### src/rtl/dmem_arbiter.sv
// dmem_arbiter: two-master round-robin arbiter and sequencer for the shared
// byte-addressed data memory. Checks alignment and range, raises a one-cycle
// read or write strobe, and returns the memory's registered read data one
// cycle after the strobe.
module dmem_arbiter #(
    parameter int unsigned MEM_BYTES = 256
) (
    input  logic        clk,
    input  logic        rst_n,
    input  logic        m0_req_valid,
    output logic        m0_req_ready,
    input  logic        m0_req_we,
    input  logic [31:0] m0_req_addr,
    input  logic [31:0] m0_req_wdata,
    output logic        m0_rsp_valid,
    output logic [31:0] m0_rsp_rdata,
    output logic        m0_rsp_err,
    input  logic        m1_req_valid,
    output logic        m1_req_ready,
    input  logic        m1_req_we,
    input  logic [31:0] m1_req_addr,
    input  logic [31:0] m1_req_wdata,
    output logic        m1_rsp_valid,
    output logic [31:0] m1_rsp_rdata,
    output logic        m1_rsp_err,
    output logic        mem_write,
    output logic        mem_read,
    output logic [31:0] mem_addr,
    output logic [31:0] mem_wdata,
    input  logic [31:0] mem_rdata
);

    localparam logic [31:0] MAX_ADDR = 32'(MEM_BYTES - 4);

    typedef enum logic [1:0] {
        IDLE,
        ISSUE,
        RESP
    } state_t;

    state_t      state;
    logic        owner;
    logic        last_grant;
    logic        lat_we;
    logic        lat_err;

    logic        grant;
    logic        accept;
    logic        sel_we;
    logic [31:0] sel_addr;
    logic [31:0] sel_wdata;
    logic        sel_err;
    logic        rd_ok;

    // Round-robin grant and selection of the granted master's request
    always_comb begin
        grant        = 1'b0;
        m0_req_ready = 1'b0;
        m1_req_ready = 1'b0;
        if (m0_req_valid && m1_req_valid) begin
            grant = ~last_grant;
        end else if (m1_req_valid) begin
            grant = 1'b1;
        end
        if (state == IDLE) begin
            m0_req_ready = m0_req_valid && !grant;
            m1_req_ready = m1_req_valid && grant;
        end
        accept    = m0_req_ready || m1_req_ready;
        sel_we    = grant ? m1_req_we    : m0_req_we;
        sel_addr  = grant ? m1_req_addr  : m0_req_addr;
        sel_wdata = grant ? m1_req_wdata : m0_req_wdata;
        sel_err   = (sel_addr[1:0] != 2'b00) || (sel_addr > MAX_ADDR);
    end

    // Sequencer: accept, issue a one-cycle strobe, then deliver the response.
    // mem_addr/mem_wdata double as the latched address and write data; they
    // load only on a good accept so they hold their value otherwise.
    always_ff @(posedge clk or negedge rst_n) begin
        if (!rst_n) begin
            state        <= IDLE;
            owner        <= 1'b0;
            last_grant   <= 1'b1;
            lat_we       <= 1'b0;
            lat_err      <= 1'b0;
            mem_write    <= 1'b0;
            mem_read     <= 1'b0;
            mem_addr     <= '0;
            mem_wdata    <= '0;
            m0_rsp_valid <= 1'b0;
            m1_rsp_valid <= 1'b0;
            m0_rsp_err   <= 1'b0;
            m1_rsp_err   <= 1'b0;
        end else begin
            mem_write    <= 1'b0;
            mem_read     <= 1'b0;
            m0_rsp_valid <= 1'b0;
            m1_rsp_valid <= 1'b0;
            m0_rsp_err   <= 1'b0;
            m1_rsp_err   <= 1'b0;
            case (state)
                IDLE: begin
                    if (accept) begin
                        owner      <= grant;
                        last_grant <= grant;
                        lat_we     <= sel_we;
                        lat_err    <= sel_err;
                        if (sel_err) begin
                            state        <= RESP;
                            m0_rsp_valid <= !grant;
                            m1_rsp_valid <= grant;
                            m0_rsp_err   <= !grant;
                            m1_rsp_err   <= grant;
                        end else begin
                            state     <= ISSUE;
                            mem_addr  <= sel_addr;
                            mem_wdata <= sel_wdata;
                            mem_write <= sel_we;
                            mem_read  <= !sel_we;
                        end
                    end
                end
                ISSUE: begin
                    state        <= RESP;
                    m0_rsp_valid <= !owner;
                    m1_rsp_valid <= owner;
                end
                RESP: begin
                    state <= IDLE;
                end
                default: begin
                    state <= IDLE;
                end
            endcase
        end
    end

    // Read data passes straight from the memory's registered output during RESP
    always_comb begin
        rd_ok        = !lat_we && !lat_err;
        m0_rsp_rdata = (m0_rsp_valid && rd_ok) ? mem_rdata : '0;
        m1_rsp_rdata = (m1_rsp_valid && rd_ok) ? mem_rdata : '0;
    end

endmodule

### config.mk
export PLATFORM = ihp-sg13g2
export DESIGN_NAME = dmem_arbiter
export DESIGN_NICKNAME = d
export VERILOG_FILES = /design/src/rtl/dmem_arbiter.sv
export SDC_FILE = /design/constraint.sdc
export NUM_CORES = 1
export LEC_CHECK = 0
export ABC_AREA = 1
export BUFFER_PORTS_ARGS = -buffer_cell sg13g2_buf_4
export CORE_MARGIN = 30
export CORE_UTILIZATION = 42
export CTS_CLUSTER_DIAMETER = 30
export DETAILED_ROUTE_END_ITERATION = 8
export HOLD_SLACK_MARGIN = 0.15
export PLACE_DENSITY = 0.84
export SYNTH_ARGS = -nofsm -noshare
export SYNTH_HDL_FRONTEND = slang
export SYNTH_SLANG_ARGS = --single-unit
### constraint.sdc
create_clock -name clk -period 1.35 [get_ports clk]
set_input_delay 0.135 -clock clk [delete_from_list [all_inputs] [get_ports clk]]
set_output_delay 0.135 -clock clk [all_outputs]
set_load 0.005 [all_outputs]
Yosys cells after proc, flatten, opt, wreduce, memory -nomap -nowiden:

Index checks and enable logic that the tools add are counted.
W data, S select, Z words.

* register bits: 76
* bits in latches: 0
* memory bits (writable): 0
* memory bits (read-only): 0
* input port bits: 166
* output and inout bits: 136
* word-level logic and storage cells: 61
* memories kept: 0

* add/subtract/negate cells: 0
* multipliers: 0
* div/mod/pow operators: 0
* order comparisons: 1
* eq/ne operators: 2
* shift operators: 0
* mux-type cells: 26
* bitwise gates (word level): 2
* reductions and logical operators: 17

Operators by type and width (number)
* $mux W32: 4
* $gt A32 B8 Y1 const B: 1
* $mux W1: 17
* $logic_and A1 B1 Y1: 6
* $logic_not A1 Y1: 5
* $mux W2: 2
* $pmux W1 S2: 2
* $pmux W2 S2: 1
* $reduce_and A3 Y1: 1
* $eq A2 B1 Y1 const B: 1
* $logic_not A2 Y1: 1
* $logic_or A1 B1 Y1: 2
* $ne A2 B2 Y1 const B: 1
* $not A1 Y1: 2
* $reduce_and A2 Y1: 1
* $reduce_bool A2 Y1: 1

Logic depth before layout (Yosys ltp):

Gate-level depths: netlist of the first run.

* depth after elaboration: 8
* gate-level depth with buffers: 18
* gate-level depth less buffers: 13

Worst setup path before layout of the first run:

OpenSTA, ideal clock, no wires.

* kind: register -> register
* start: register last_grant
* end: register mem_wdata[13]
* library setup time: 118 ps
* arrival time: 1183 ps
* required time: 1232 ps
* path slack: 49 ps
* stages on the path, launching flop included: 19
* clock period less this slack: 1301 ps
* cell sequence: dfrbpq_1 > inv_4 > nand2_2 > nand2_2 > buf_8 > buf_8 > nand2_1 > nand2_1 > nor2_2 > nand2_1 > inv_1 > nand2_1 > nor2_1 > nand3_1 > buf_4 > buf_16 > buf_16 > nand2_2 > nand2_2

* cells in the longest elaborated chain, start to end: 7
* elaborated cells on any way between the ends: 15

RTL lines
* from (decl): line 43 `logic last_grant;`
* from (signal assigned): line 105 `last_grant <= grant;`
* $not A1 Y1 (*): line 61 `grant = ~last_grant;`
* $mux W1 (*): line 60 `if (m0_req_valid && m1_req_valid) begin`
* $mux W32 / $logic_not A1 Y1 (equally long branches): line 71, 66
* $gt A32 B8 Y1 (tied with other cells): line 73 `sel_err = (sel_addr[1:0] != 2'b00) || (sel_addr > MAX_ADDR);`
* $logic_or A1 B1 Y1 / $mux W1 (equally long branches): line 73, 65
* $not A1 Y1 (no line) / $logic_or A1 B1 Y1 (equally long branches)
* $reduce_and A3 Y1 (no line)
* to (signal assigned): line 117 `mem_wdata <= sel_wdata;`
* to (decl): line 29 `output logic [31:0] mem_wdata,`

Mark *: on every way between the ends. The rest lies on a longest branch, timed or not.
A chain may end at the register's enable or synchronous reset.

Worst setup path after layout of the first run:

* start: register last_grant
* end: register mem_wdata[10]

The elaborated chain is that of the path after synthesis.

==> results.sh, run 1 <==
export IMPL_fmax_ghz=0.640
export IMPL_max_cap_viol_count=0
export IMPL_power_per_cell_area_mw_per_mm2=444
export IMPL_grt_pass1_vias=5336
export IMPL_cp_slowest_cell="dfrbpq_2"
export IMPL_synth_cells=551
export IMPL_violations="max-fanout violations, negative setup slack"
export IMPL_fin_cells=993
export IMPL_fill_cells=681
export IMPL_antenna_found_initial=0
export IMPL_period_needed_ps=1560
export IMPL_final_cell_area_mm2=0.0154
export IMPL_ys_ff_latch=76
export IMPL_reg_largest_list="mem_addr: 32 flops, mem_wdata: 32 flops, state: 2 flops"
export IMPL_min_period_over_period=1.16
export IMPL_setup_tns_ps=-9580
export IMPL_viasPerCell=5.37
export IMPL_track_usage=0.104
export IMPL_status="complete, but fails checks"
export IMPL_placementRows=36
export IMPL_ir_drop_mv=16.8
export IMPL_cp_top_family="simple AND/OR/NAND/NOR gates"
export IMPL_rsz0062_at_grt="yes"
export IMPL_r2r_start="last_grant"
export IMPL_final_cell_mix="buf_4, nand2_2, dfrbpq_1, nor2_1, nand2_1"
export IMPL_syn_nets=717
export IMPL_fin_skew_ps=7.10
export IMPL_grt_pass1_wl_um=44600
export IMPL_ys_types=22
export IMPL_chipHeight_um=200
export IMPL_drcViolationCount=0
export IMPL_power_mw=6.86
export IMPL_fanout_violations=1
export IMPL_numCtsBuffers=17
export IMPL_power_leakage_nw=424
export IMPL_cts_root_buf="buf_8"
export IMPL_hp_start="m1_req_wdata[24]"
export IMPL_slew_headroom=0.894
export IMPL_drt_iter0_drc=497
export IMPL_clk_latency_ps=290
export IMPL_max_stage_delay_ps=190
export IMPL_syn_to_final_growth_pct=88.1
export IMPL_path_buf_inv=5
export IMPL_taps=0
export IMPL_hold_violations=0
export IMPL_dp_hpwl_um=25100
export IMPL_synth_seq_area_share=0.453
export IMPL_routed_wl_um=33100
export IMPL_hold_slack_ps=153
export IMPL_die_area_mm2=0.0399
export IMPL_worst_pin_slew_ps=266
export IMPL_grt_overflow=0
export IMPL_grt_start_max_net_pins=17
export IMPL_cts_tree="done"
export IMPL_critPathLaunchType="register"
export IMPL_core_mm2=0.0189
export IMPL_hold_path_class="input pin to register"
export IMPL_die_x_um=200
export IMPL_min_path_cells=4
export IMPL_path_class="register to register"
export IMPL_htreeDepth=4
export IMPL_cp_max_fo=7
export IMPL_dp_cells=904
export IMPL_crit_path_frequent_cell="nand2_2"
export IMPL_clkSlewWorstSetupHoldPaths_ps=30
export IMPL_portBuffers=301
export IMPL_diodes=0
export IMPL_maxSlewViolCount=0
export IMPL_placed_cell_area_mm2=0.0131
export IMPL_path_depth=16
export IMPL_drt_pass1_iterations=4
export IMPL_drt_antenna_violating_nets=0
export IMPL_crit_chain="inv_4, nand2_2, nand2_2, buf_8, buf_8, nand2_2, nand2_2, nor2_2, nand2_2, nor2_2, nand2_2, nor2_2, buf_8, buf_4, nand3_1, nand2_1"
export IMPL_wl_per_cell_um=33.3
export IMPL_multi_input_area_mm2=0.00383
export IMPL_pre_cts_ws_ps=-178
export IMPL_startpoint="last_grant"
export IMPL_utilization=0.815
export IMPL_finalSetupViolCount=72
export IMPL_synth_area_mm2=0.00821
export IMPL_nNetsFinal=1157
export IMPL_clockBufferDepth=2
export IMPL_final_common_cell="buf_4"
export IMPL_drive_above_1_share=0.471
export IMPL_critPathRequiredTime_ps=1520
export IMPL_vias=5328
export IMPL_initial_core_util=0.433
export IMPL_end_kind="register"
export IMPL_reg2reg_depth=16
export IMPL_clock_sinks=76
export IMPL_avgSynthCellArea_um2=14.9
export IMPL_worst_slack_ps=-213
export IMPL_yosysWarnings=1
export IMPL_io_pins=302
export IMPL_final_seq_area_mm2=0.00372
export IMPL_arrival_ps=1730
export IMPL_routabilityCongestion=0.624
==> final cells by class <==
| class | count | share of cell area |
|---|---|---|
| flip-flops and latches | 76 | 0.241 |
| multi-input cells | 387 | 0.248 |
| repair buffers | 458 | 0.442 |
| clock buffers | 17 | 0.0485 |
| clock inverters | 4 | 0.00141 |
| inverters | 51 | 0.0192 |
==> logic make-up (layout without fill, tap and decap cells) <==
group	Yosys count	count (layout)	share of synthesized area
AND/OR/NAND/NOR	339	339	0.342
buffers and inverters	88	530	0.108
flip-flops	76	76	0.453
multiplexers	39	39	0.0862
AO/OA/AOI/OAI	9	9	0.0106
==> cells in the mapped netlist <==
library cell | n | area share
a21oi_1 | 1 | 0.0011
a21oi_2 | 1 | 0.0018
buf_1 | 15 | 0.013
buf_16 | 2 | 0.011
buf_2 | 3 | 0.0033
buf_4 | 4 | 0.0071
buf_8 | 13 | 0.037
dfrbpq_1 | 76 | 0.45
inv_1 | 48 | 0.032
inv_4 | 3 | 0.0040
mux2_1 | 39 | 0.086
nand2_1 | 121 | 0.11
nand2_2 | 25 | 0.033
nand2b_1 | 16 | 0.018
nand2b_2 | 5 | 0.0088
nand3_1 | 56 | 0.062
nand3b_1 | 2 | 0.0031
nor2_1 | 78 | 0.069
nor2_2 | 7 | 0.0093
nor2b_1 | 28 | 0.031
nor3_1 | 1 | 0.0011
o21ai_1 | 7 | 0.0077
==> power breakdown <==
group	internal, mW	switching (mW)
Sequential	3.12	0.0170
Combinational	0.690	0.513
Clock	1.78	0.743
==> worst paths after layout <==
kind / endpoint / slack (ps)
max: mem_wdata[10] / -210
min: mem_wdata[24] / 150
max reg2reg: mem_wdata[10] / -210
min reg2reg: mem_addr[15] / 270
max in group asynchronous: mem_addr[27] / 410
min in group asynchronous: mem_wdata[8] / 440
==> what timing repair did <==
item,4_1_cts,5_1_grt
endpoints found under the setup margin,73,116
hold endpoints to repair,32,0
setup buffers,10,4
gates resized for setup,40,58
pin swaps,15,19
hold buffers,60,0
==> metal layers <==
metal,global-route usage,routed length (um),part of all wire,up-vias
Metal5,0,0,0,-
Metal1,-,-,-,2656
Metal4,0.00656,1860,0.056,0
Metal2,0.268,17400,0.53,2463
Metal3,0.156,13800,0.42,209
==> worst reg2reg max path: cells and delay by family, from the launching register on <==
kind                   cells  stage delay (ps)
buffers and inverters      5              490
flip-flops                 1              190
AND/OR/NAND/NOR           11              770
(Power assumes the default switching activity.)
==> run 2, diff against run 1 <==
Settings changed: CTS_CLUSTER_SIZE from default to 7, HOLD_SLACK_MARGIN 0.15 to default, SKIP_CTS_REPAIR_TIMING from default to 1.
==> run 2 against run 1 <==
Net effect: the run still ends with max-fanout violations, negative setup slack unresolved; hold slack lost 110 ps; global-route usage shrank 1.2 points; die area is the same; register-to-register slack gained 30 ps; critical path type unchanged; largest cell class unchanged.
==> results.sh, run 2 (synthesis results as in run 1) <==
export IMPL_worst_pin_slew_ps=236
export IMPL_ir_drop_mv=9.46
export IMPL_drcViolationCount=0
export IMPL_vias=4701
export IMPL_routed_wl_um=28700
export IMPL_arrival_ps=1700
export IMPL_final_common_cell="buf_4"
export IMPL_die_area_mm2=0.0399
export IMPL_reg_largest_list="mem_addr: 32 flops, mem_wdata: 32 flops, state: 2 flops"
export IMPL_io_pins=302
export IMPL_htreeDepth=4
export IMPL_dp_cells=904
export IMPL_slew_headroom=0.906
export IMPL_power_per_cell_area_mw_per_mm2=465
export IMPL_syn_to_final_growth_pct=74.9
export IMPL_dr_wl_metal4_um=709
export IMPL_grtUsagemetal3=0.150
export IMPL_grt_util_metal4=0.00422
export IMPL_hold_path_class="input pin to async pin"
export IMPL_min_period_over_period=1.14
export IMPL_wl_per_cell_um=30.8
export IMPL_crit_chain="inv_4, nand2_2, nand2_2, buf_8, nand2_2, nand2_2, nor2_2, nand2_2, inv_2, nand2_2, nor2_2, nand3_1, buf_8, buf_16, buf_8, nand2_2, nand2_2"
export IMPL_wl_metal3_um=12800
export IMPL_final_cell_mix="buf_4, nand2_1, dfrbpq_1, nor2_1, nand2_2"
export IMPL_max_cap_viol_count=0
export IMPL_wl_metal2_um=15200
export IMPL_cp_slowest_cell="dfrbpq_2"
export IMPL_drt_antenna_violating_nets=0
export IMPL_finalSetupViolCount=69
export IMPL_utilization=0.758
export IMPL_hold_violations=0
export IMPL_grt_pass1_wl_um=39600
export IMPL_use_metal2=0.222
export IMPL_critPathLaunchType="register"
export IMPL_fin_cells=932
export IMPL_critPathRequiredTime_ps=1520
export IMPL_drt_pass1_iterations=4
export IMPL_clock_sinks=76
export IMPL_drt_iter0_drc=267
export IMPL_core_mm2=0.0189
export IMPL_fanout_violations=1
export IMPL_hold_slack_ps=46.2
export IMPL_cts_root_buf="buf_8"
export IMPL_cp_top_family="simple AND/OR/NAND/NOR gates"
export IMPL_status="complete, but fails checks"
export IMPL_drive_above_1_share=0.482
export IMPL_viasPerCell=5.04
export IMPL_power_mw=6.68
export IMPL_routabilityCongestion=0.624
export IMPL_clkSlewWorstSetupHoldPaths_ps=30
export IMPL_diodes=0
export IMPL_power_leakage_nw=458
export IMPL_taps=0
export IMPL_chipHeight_um=200
export IMPL_end_kind="register"
export IMPL_track_usage=0.0921
export IMPL_nNetsFinal=1096
export IMPL_clockBufferDepth=2
export IMPL_initial_core_util=0.433
export IMPL_fill_cells=793
export IMPL_die_x_um=200
export IMPL_clk_latency_ps=290
export IMPL_fin_skew_ps=5.49
export IMPL_path_buf_inv=6
export IMPL_rsz0062_at_grt="yes"
export IMPL_cts_tree="done"
export IMPL_fmax_ghz=0.652
export IMPL_portBuffers=301
export IMPL_grt_start_max_net_pins=17
export IMPL_path_class="register to register"
export IMPL_grt_pass1_vias=4948
export IMPL_violations="max-fanout violations, negative setup slack"
export IMPL_placementRows=36
export IMPL_max_stage_delay_ps=190
export IMPL_cp_max_fo=8
export IMPL_antenna_found_initial=0
export IMPL_busiest_layer="Metal2"
export IMPL_maxSlewViolCount=0
export IMPL_period_needed_ps=1530
export IMPL_numCtsBuffers=17
export IMPL_pre_cts_ws_ps=-178
export IMPL_grt_overflow=0
export IMPL_dp_hpwl_um=25100
export IMPL_worst_slack_ps=-184
export IMPL_crit_path_frequent_cell="nand2_2"
## run 2: through the flow
stage                     TNS [ps]  cell area [um2]
final                       -10010            14400
after floorplan                  0             8210
after global routing        -17650            14400
after CTS                    -8430            13800
after global placement       -3670            13100
after detailed placement     -8650            13100
## run 2: area by class of cell
| type | count | area (um2) | share of cell area |
|---|---|---|---|
| repair buffers | 397 | 5810 | 0.404 |
| multi-input cells | 387 | 3760 | 0.262 |
| flip-flops and latches | 76 | 3720 | 0.259 |
| clock buffers | 17 | 749 | 0.0522 |
| inverters | 51 | 296 | 0.0206 |
| clock inverters | 4 | 21.8 | 0.00152 |
## run 2: final timing paths
path | start | to | slack [ps] | cells past startpoint
min in group clk | m0_req_we | mem_read | 110 | 3
max reg2reg | last_grant | mem_wdata[19] | -180 | 17
max in group asynchronous | rst_n | mem_addr[27] | 800 | 3
max | last_grant | mem_wdata[19] | -180 | 17
min | rst_n | mem_wdata[10] | 50 | 1
min reg2reg | mem_addr[15] | mem_addr[15] | 270 | 1
## run 2: routing by layer
layer / share of wire / vias to the layer above
Metal4: 0.025 / 0
Metal2: 0.53 / 2088
Metal3: 0.45 / 82
Metal1: - / 2531
Metal5: 0 / -
## run 2: power breakdown
part	switching, mW	total [mW]	internal (mW)
Combinational	0.454	1.03	0.579
Clock	0.736	2.51	1.78
Sequential	0.0166	3.14	3.12
Total	1.21	6.68	5.48
==> run 3, diff against run 2 <==
Settings changed: ABC_AREA 1 to default, CORE_UTILIZATION 42 to 39.
==> run 3 against run 2 <==
Net effect: the flow finishes with violations (max-fanout violations); synthesized area decreased by 18%; clock skew is 1.4 ps lower; via count shrank 26%; total power decreased by 21%; cell count fell by 27%; worst setup slack improved by 270 ps; first-iteration DRC count down 47%; largest cell class unchanged.
==> results.sh, run 3 <==
export IMPL_ir_drop_mv=7.96
export IMPL_routed_wl_um=25000
export IMPL_avgSynthCellArea_um2=20.8
export IMPL_dp_hpwl_um=22500
export IMPL_period_needed_ps=1260
export IMPL_power_per_cell_area_mw_per_mm2=447
export IMPL_violations="max-fanout violations"
export IMPL_antenna_found_initial=0
export IMPL_fin_skew_ps=4.08
export IMPL_grt_util_metal4=0
export IMPL_final_common_cell="buf_4"
export IMPL_reg_largest_list="mem_addr: 32 flops, mem_wdata: 32 flops, state: 2 flops"
export IMPL_grt_pass1_vias=3818
export IMPL_drt_antenna_violating_nets=0
export IMPL_fill_cells=721
export IMPL_cts_root_buf="buf_4"
export IMPL_synthTopCellsByArea="dfrbpq_1, mux2_1, and2_1, nor4_1, buf_1"
export IMPL_hold_slack_ps=28.8
export IMPL_chipHeight_um=191
export IMPL_numCtsBuffers=17
export IMPL_critPathRequiredTime_ps=1560
export IMPL_drt_iter0_drc=142
export IMPL_setup_tns_ps=0
export IMPL_syn_nets=489
export IMPL_max_cap_viol_count=0
export IMPL_clk_latency_ps=330
export IMPL_htreeDepth=4
export IMPL_core_mm2=0.0168
export IMPL_synth_most_common_cell="and2_1"
export IMPL_multi_input_area_mm2=0.00279
export IMPL_viasPerCell=5.08
export IMPL_end_kind="register"
export IMPL_die_x_um=191
export IMPL_cts_tree="done"
export IMPL_ys_types=22
export IMPL_fmax_ghz=0.793
export IMPL_arrival_ps=1480
export IMPL_final_cell_mix="buf_4, and2_1, mux2_1, dfrbpq_1, buf_1"
export IMPL_status="complete, but fails checks"
export IMPL_synth_ff_type="dfrbpq_1"
export IMPL_ys_top_cells_by_count="and2_1, mux2_1, dfrbpq_1, buf_1, nor4_1"
export IMPL_hold_violations=0
export IMPL_portBuffers=301
export IMPL_vias=3473
export IMPL_critPathLaunchType="register"
export IMPL_grt_overflow=0
export IMPL_slew_headroom=0.911
export IMPL_yosysWarnings=1
export IMPL_hold_path_class="input pin to async pin"
export IMPL_busiest_layer="Metal2"
export IMPL_clkSlewWorstSetupHoldPaths_ps=30
export IMPL_placementRows=34
export IMPL_routabilityCongestion=0.680
export IMPL_ys_ff_latch=76
export IMPL_finalSetupViolCount=0
export IMPL_synth_area_mm2=0.00671
export IMPL_clock_sinks=76
export IMPL_synth_seq_area_share=0.555
export IMPL_clockBufferDepth=2
export IMPL_fanout_violations=1
export IMPL_taps=0
export IMPL_nNetsFinal=847
export IMPL_power_leakage_nw=444
export IMPL_use_metal2=0.199
export IMPL_grt_start_max_net_pins=17
export IMPL_maxSlewViolCount=0
export IMPL_die_area_mm2=0.0366
export IMPL_synth_top_area_share=0.555
export IMPL_drcViolationCount=0
export IMPL_rsz0062_at_grt="no"
export IMPL_synth_top_cell_by_area="dfrbpq_1"
export IMPL_drt_pass1_iterations=6
export IMPL_io_pins=302
export IMPL_grt_pass1_wl_um=34200
export IMPL_initial_core_util=0.400
export IMPL_syn_to_final_growth_pct=76.7
export IMPL_track_usage=0.0907
export IMPL_wl_per_cell_um=36.6
export IMPL_utilization=0.707
export IMPL_final_seq_area_mm2=0.00372
export IMPL_synth_cells=323
export IMPL_drive_above_1_share=0.512
export IMPL_path_class="register to register"
export IMPL_diodes=0
export IMPL_grtUsagemetal3=0.166
export IMPL_min_period_over_period=0.934
export IMPL_worst_pin_slew_ps=223
export IMPL_cp_max_fo=7
-- run 3: worst paths after layout --
check,cells after the start,slack (ps),endpoint,from
setup / recovery,10,90,lat_we,state[1]
hold / removal,1,30,mem_wdata[24],rst_n
setup reg to reg,10,90,lat_we,state[1]
hold reg to reg,1,270,mem_addr[17],mem_addr[17]
max in group asynchronous,3,900,mem_addr[12],rst_n
min in group clk,3,40,last_grant,m0_req_valid
-- run 3: area by class of cell --
cell class | instances | share of cell area
Clock buffer | 17 | 0.0330
Clock inverter | 4 | 0.00184
Inverter | 1 | 0.000459
Multi-Input combinational cell | 225 | 0.235
Sequential cell | 76 | 0.314
Timing Repair Buffer | 360 | 0.415
-- run 3: kinds of logic after synthesis --
kind of cell           count (synthesis)  share of synthesized area
AO/OA/AOI/OAI                         10                     0.0146
multiplexers                          79                      0.214
flip-flops                            76                      0.555
buffers and inverters                 22                     0.0319
AND/OR/NAND/NOR                      136                      0.185
-- run 3: stage by stage --
stage          total power [mW]  std cells  setup slack [ps]  instance area, um2
2_1_floorplan              3.38        323               205                6710
3_3_place_gp               3.83        651              66.0               11300
3_5_place_dp               3.85        651              37.6               11300
4_1_cts                    5.32        672             -99.7               11700
5_1_grt                    5.48        683              1.33               11900
6_report                   5.31        683              89.1               11900
-- run 3: per-layer routing --
layer	wire length, um	up-vias
Metal3	13300	28
Metal1	-	1882
Metal4	139	0
Metal5	0	-
Metal2	11600	1563
-- run 3: critical path: stages (launching register included) --
cell and delay [ps]:
dfrbpq_1 220, nor2_2 60, o21ai_1 100, buf_1 120
buf_1 60, buf_1 60, buf_1 70, buf_1 70
buf_1 70, buf_1 140, mux2_1 180
-- run 3: power breakdown --
group / switching [mW] / total (mW) / internal (mW)
clock: 0.566 / 1.47 / 0.900
combinational: 0.245 / 0.725 / 0.480
sequential: 0.0172 / 3.11 / 3.10
total: 0.828 / 5.31 / 4.48
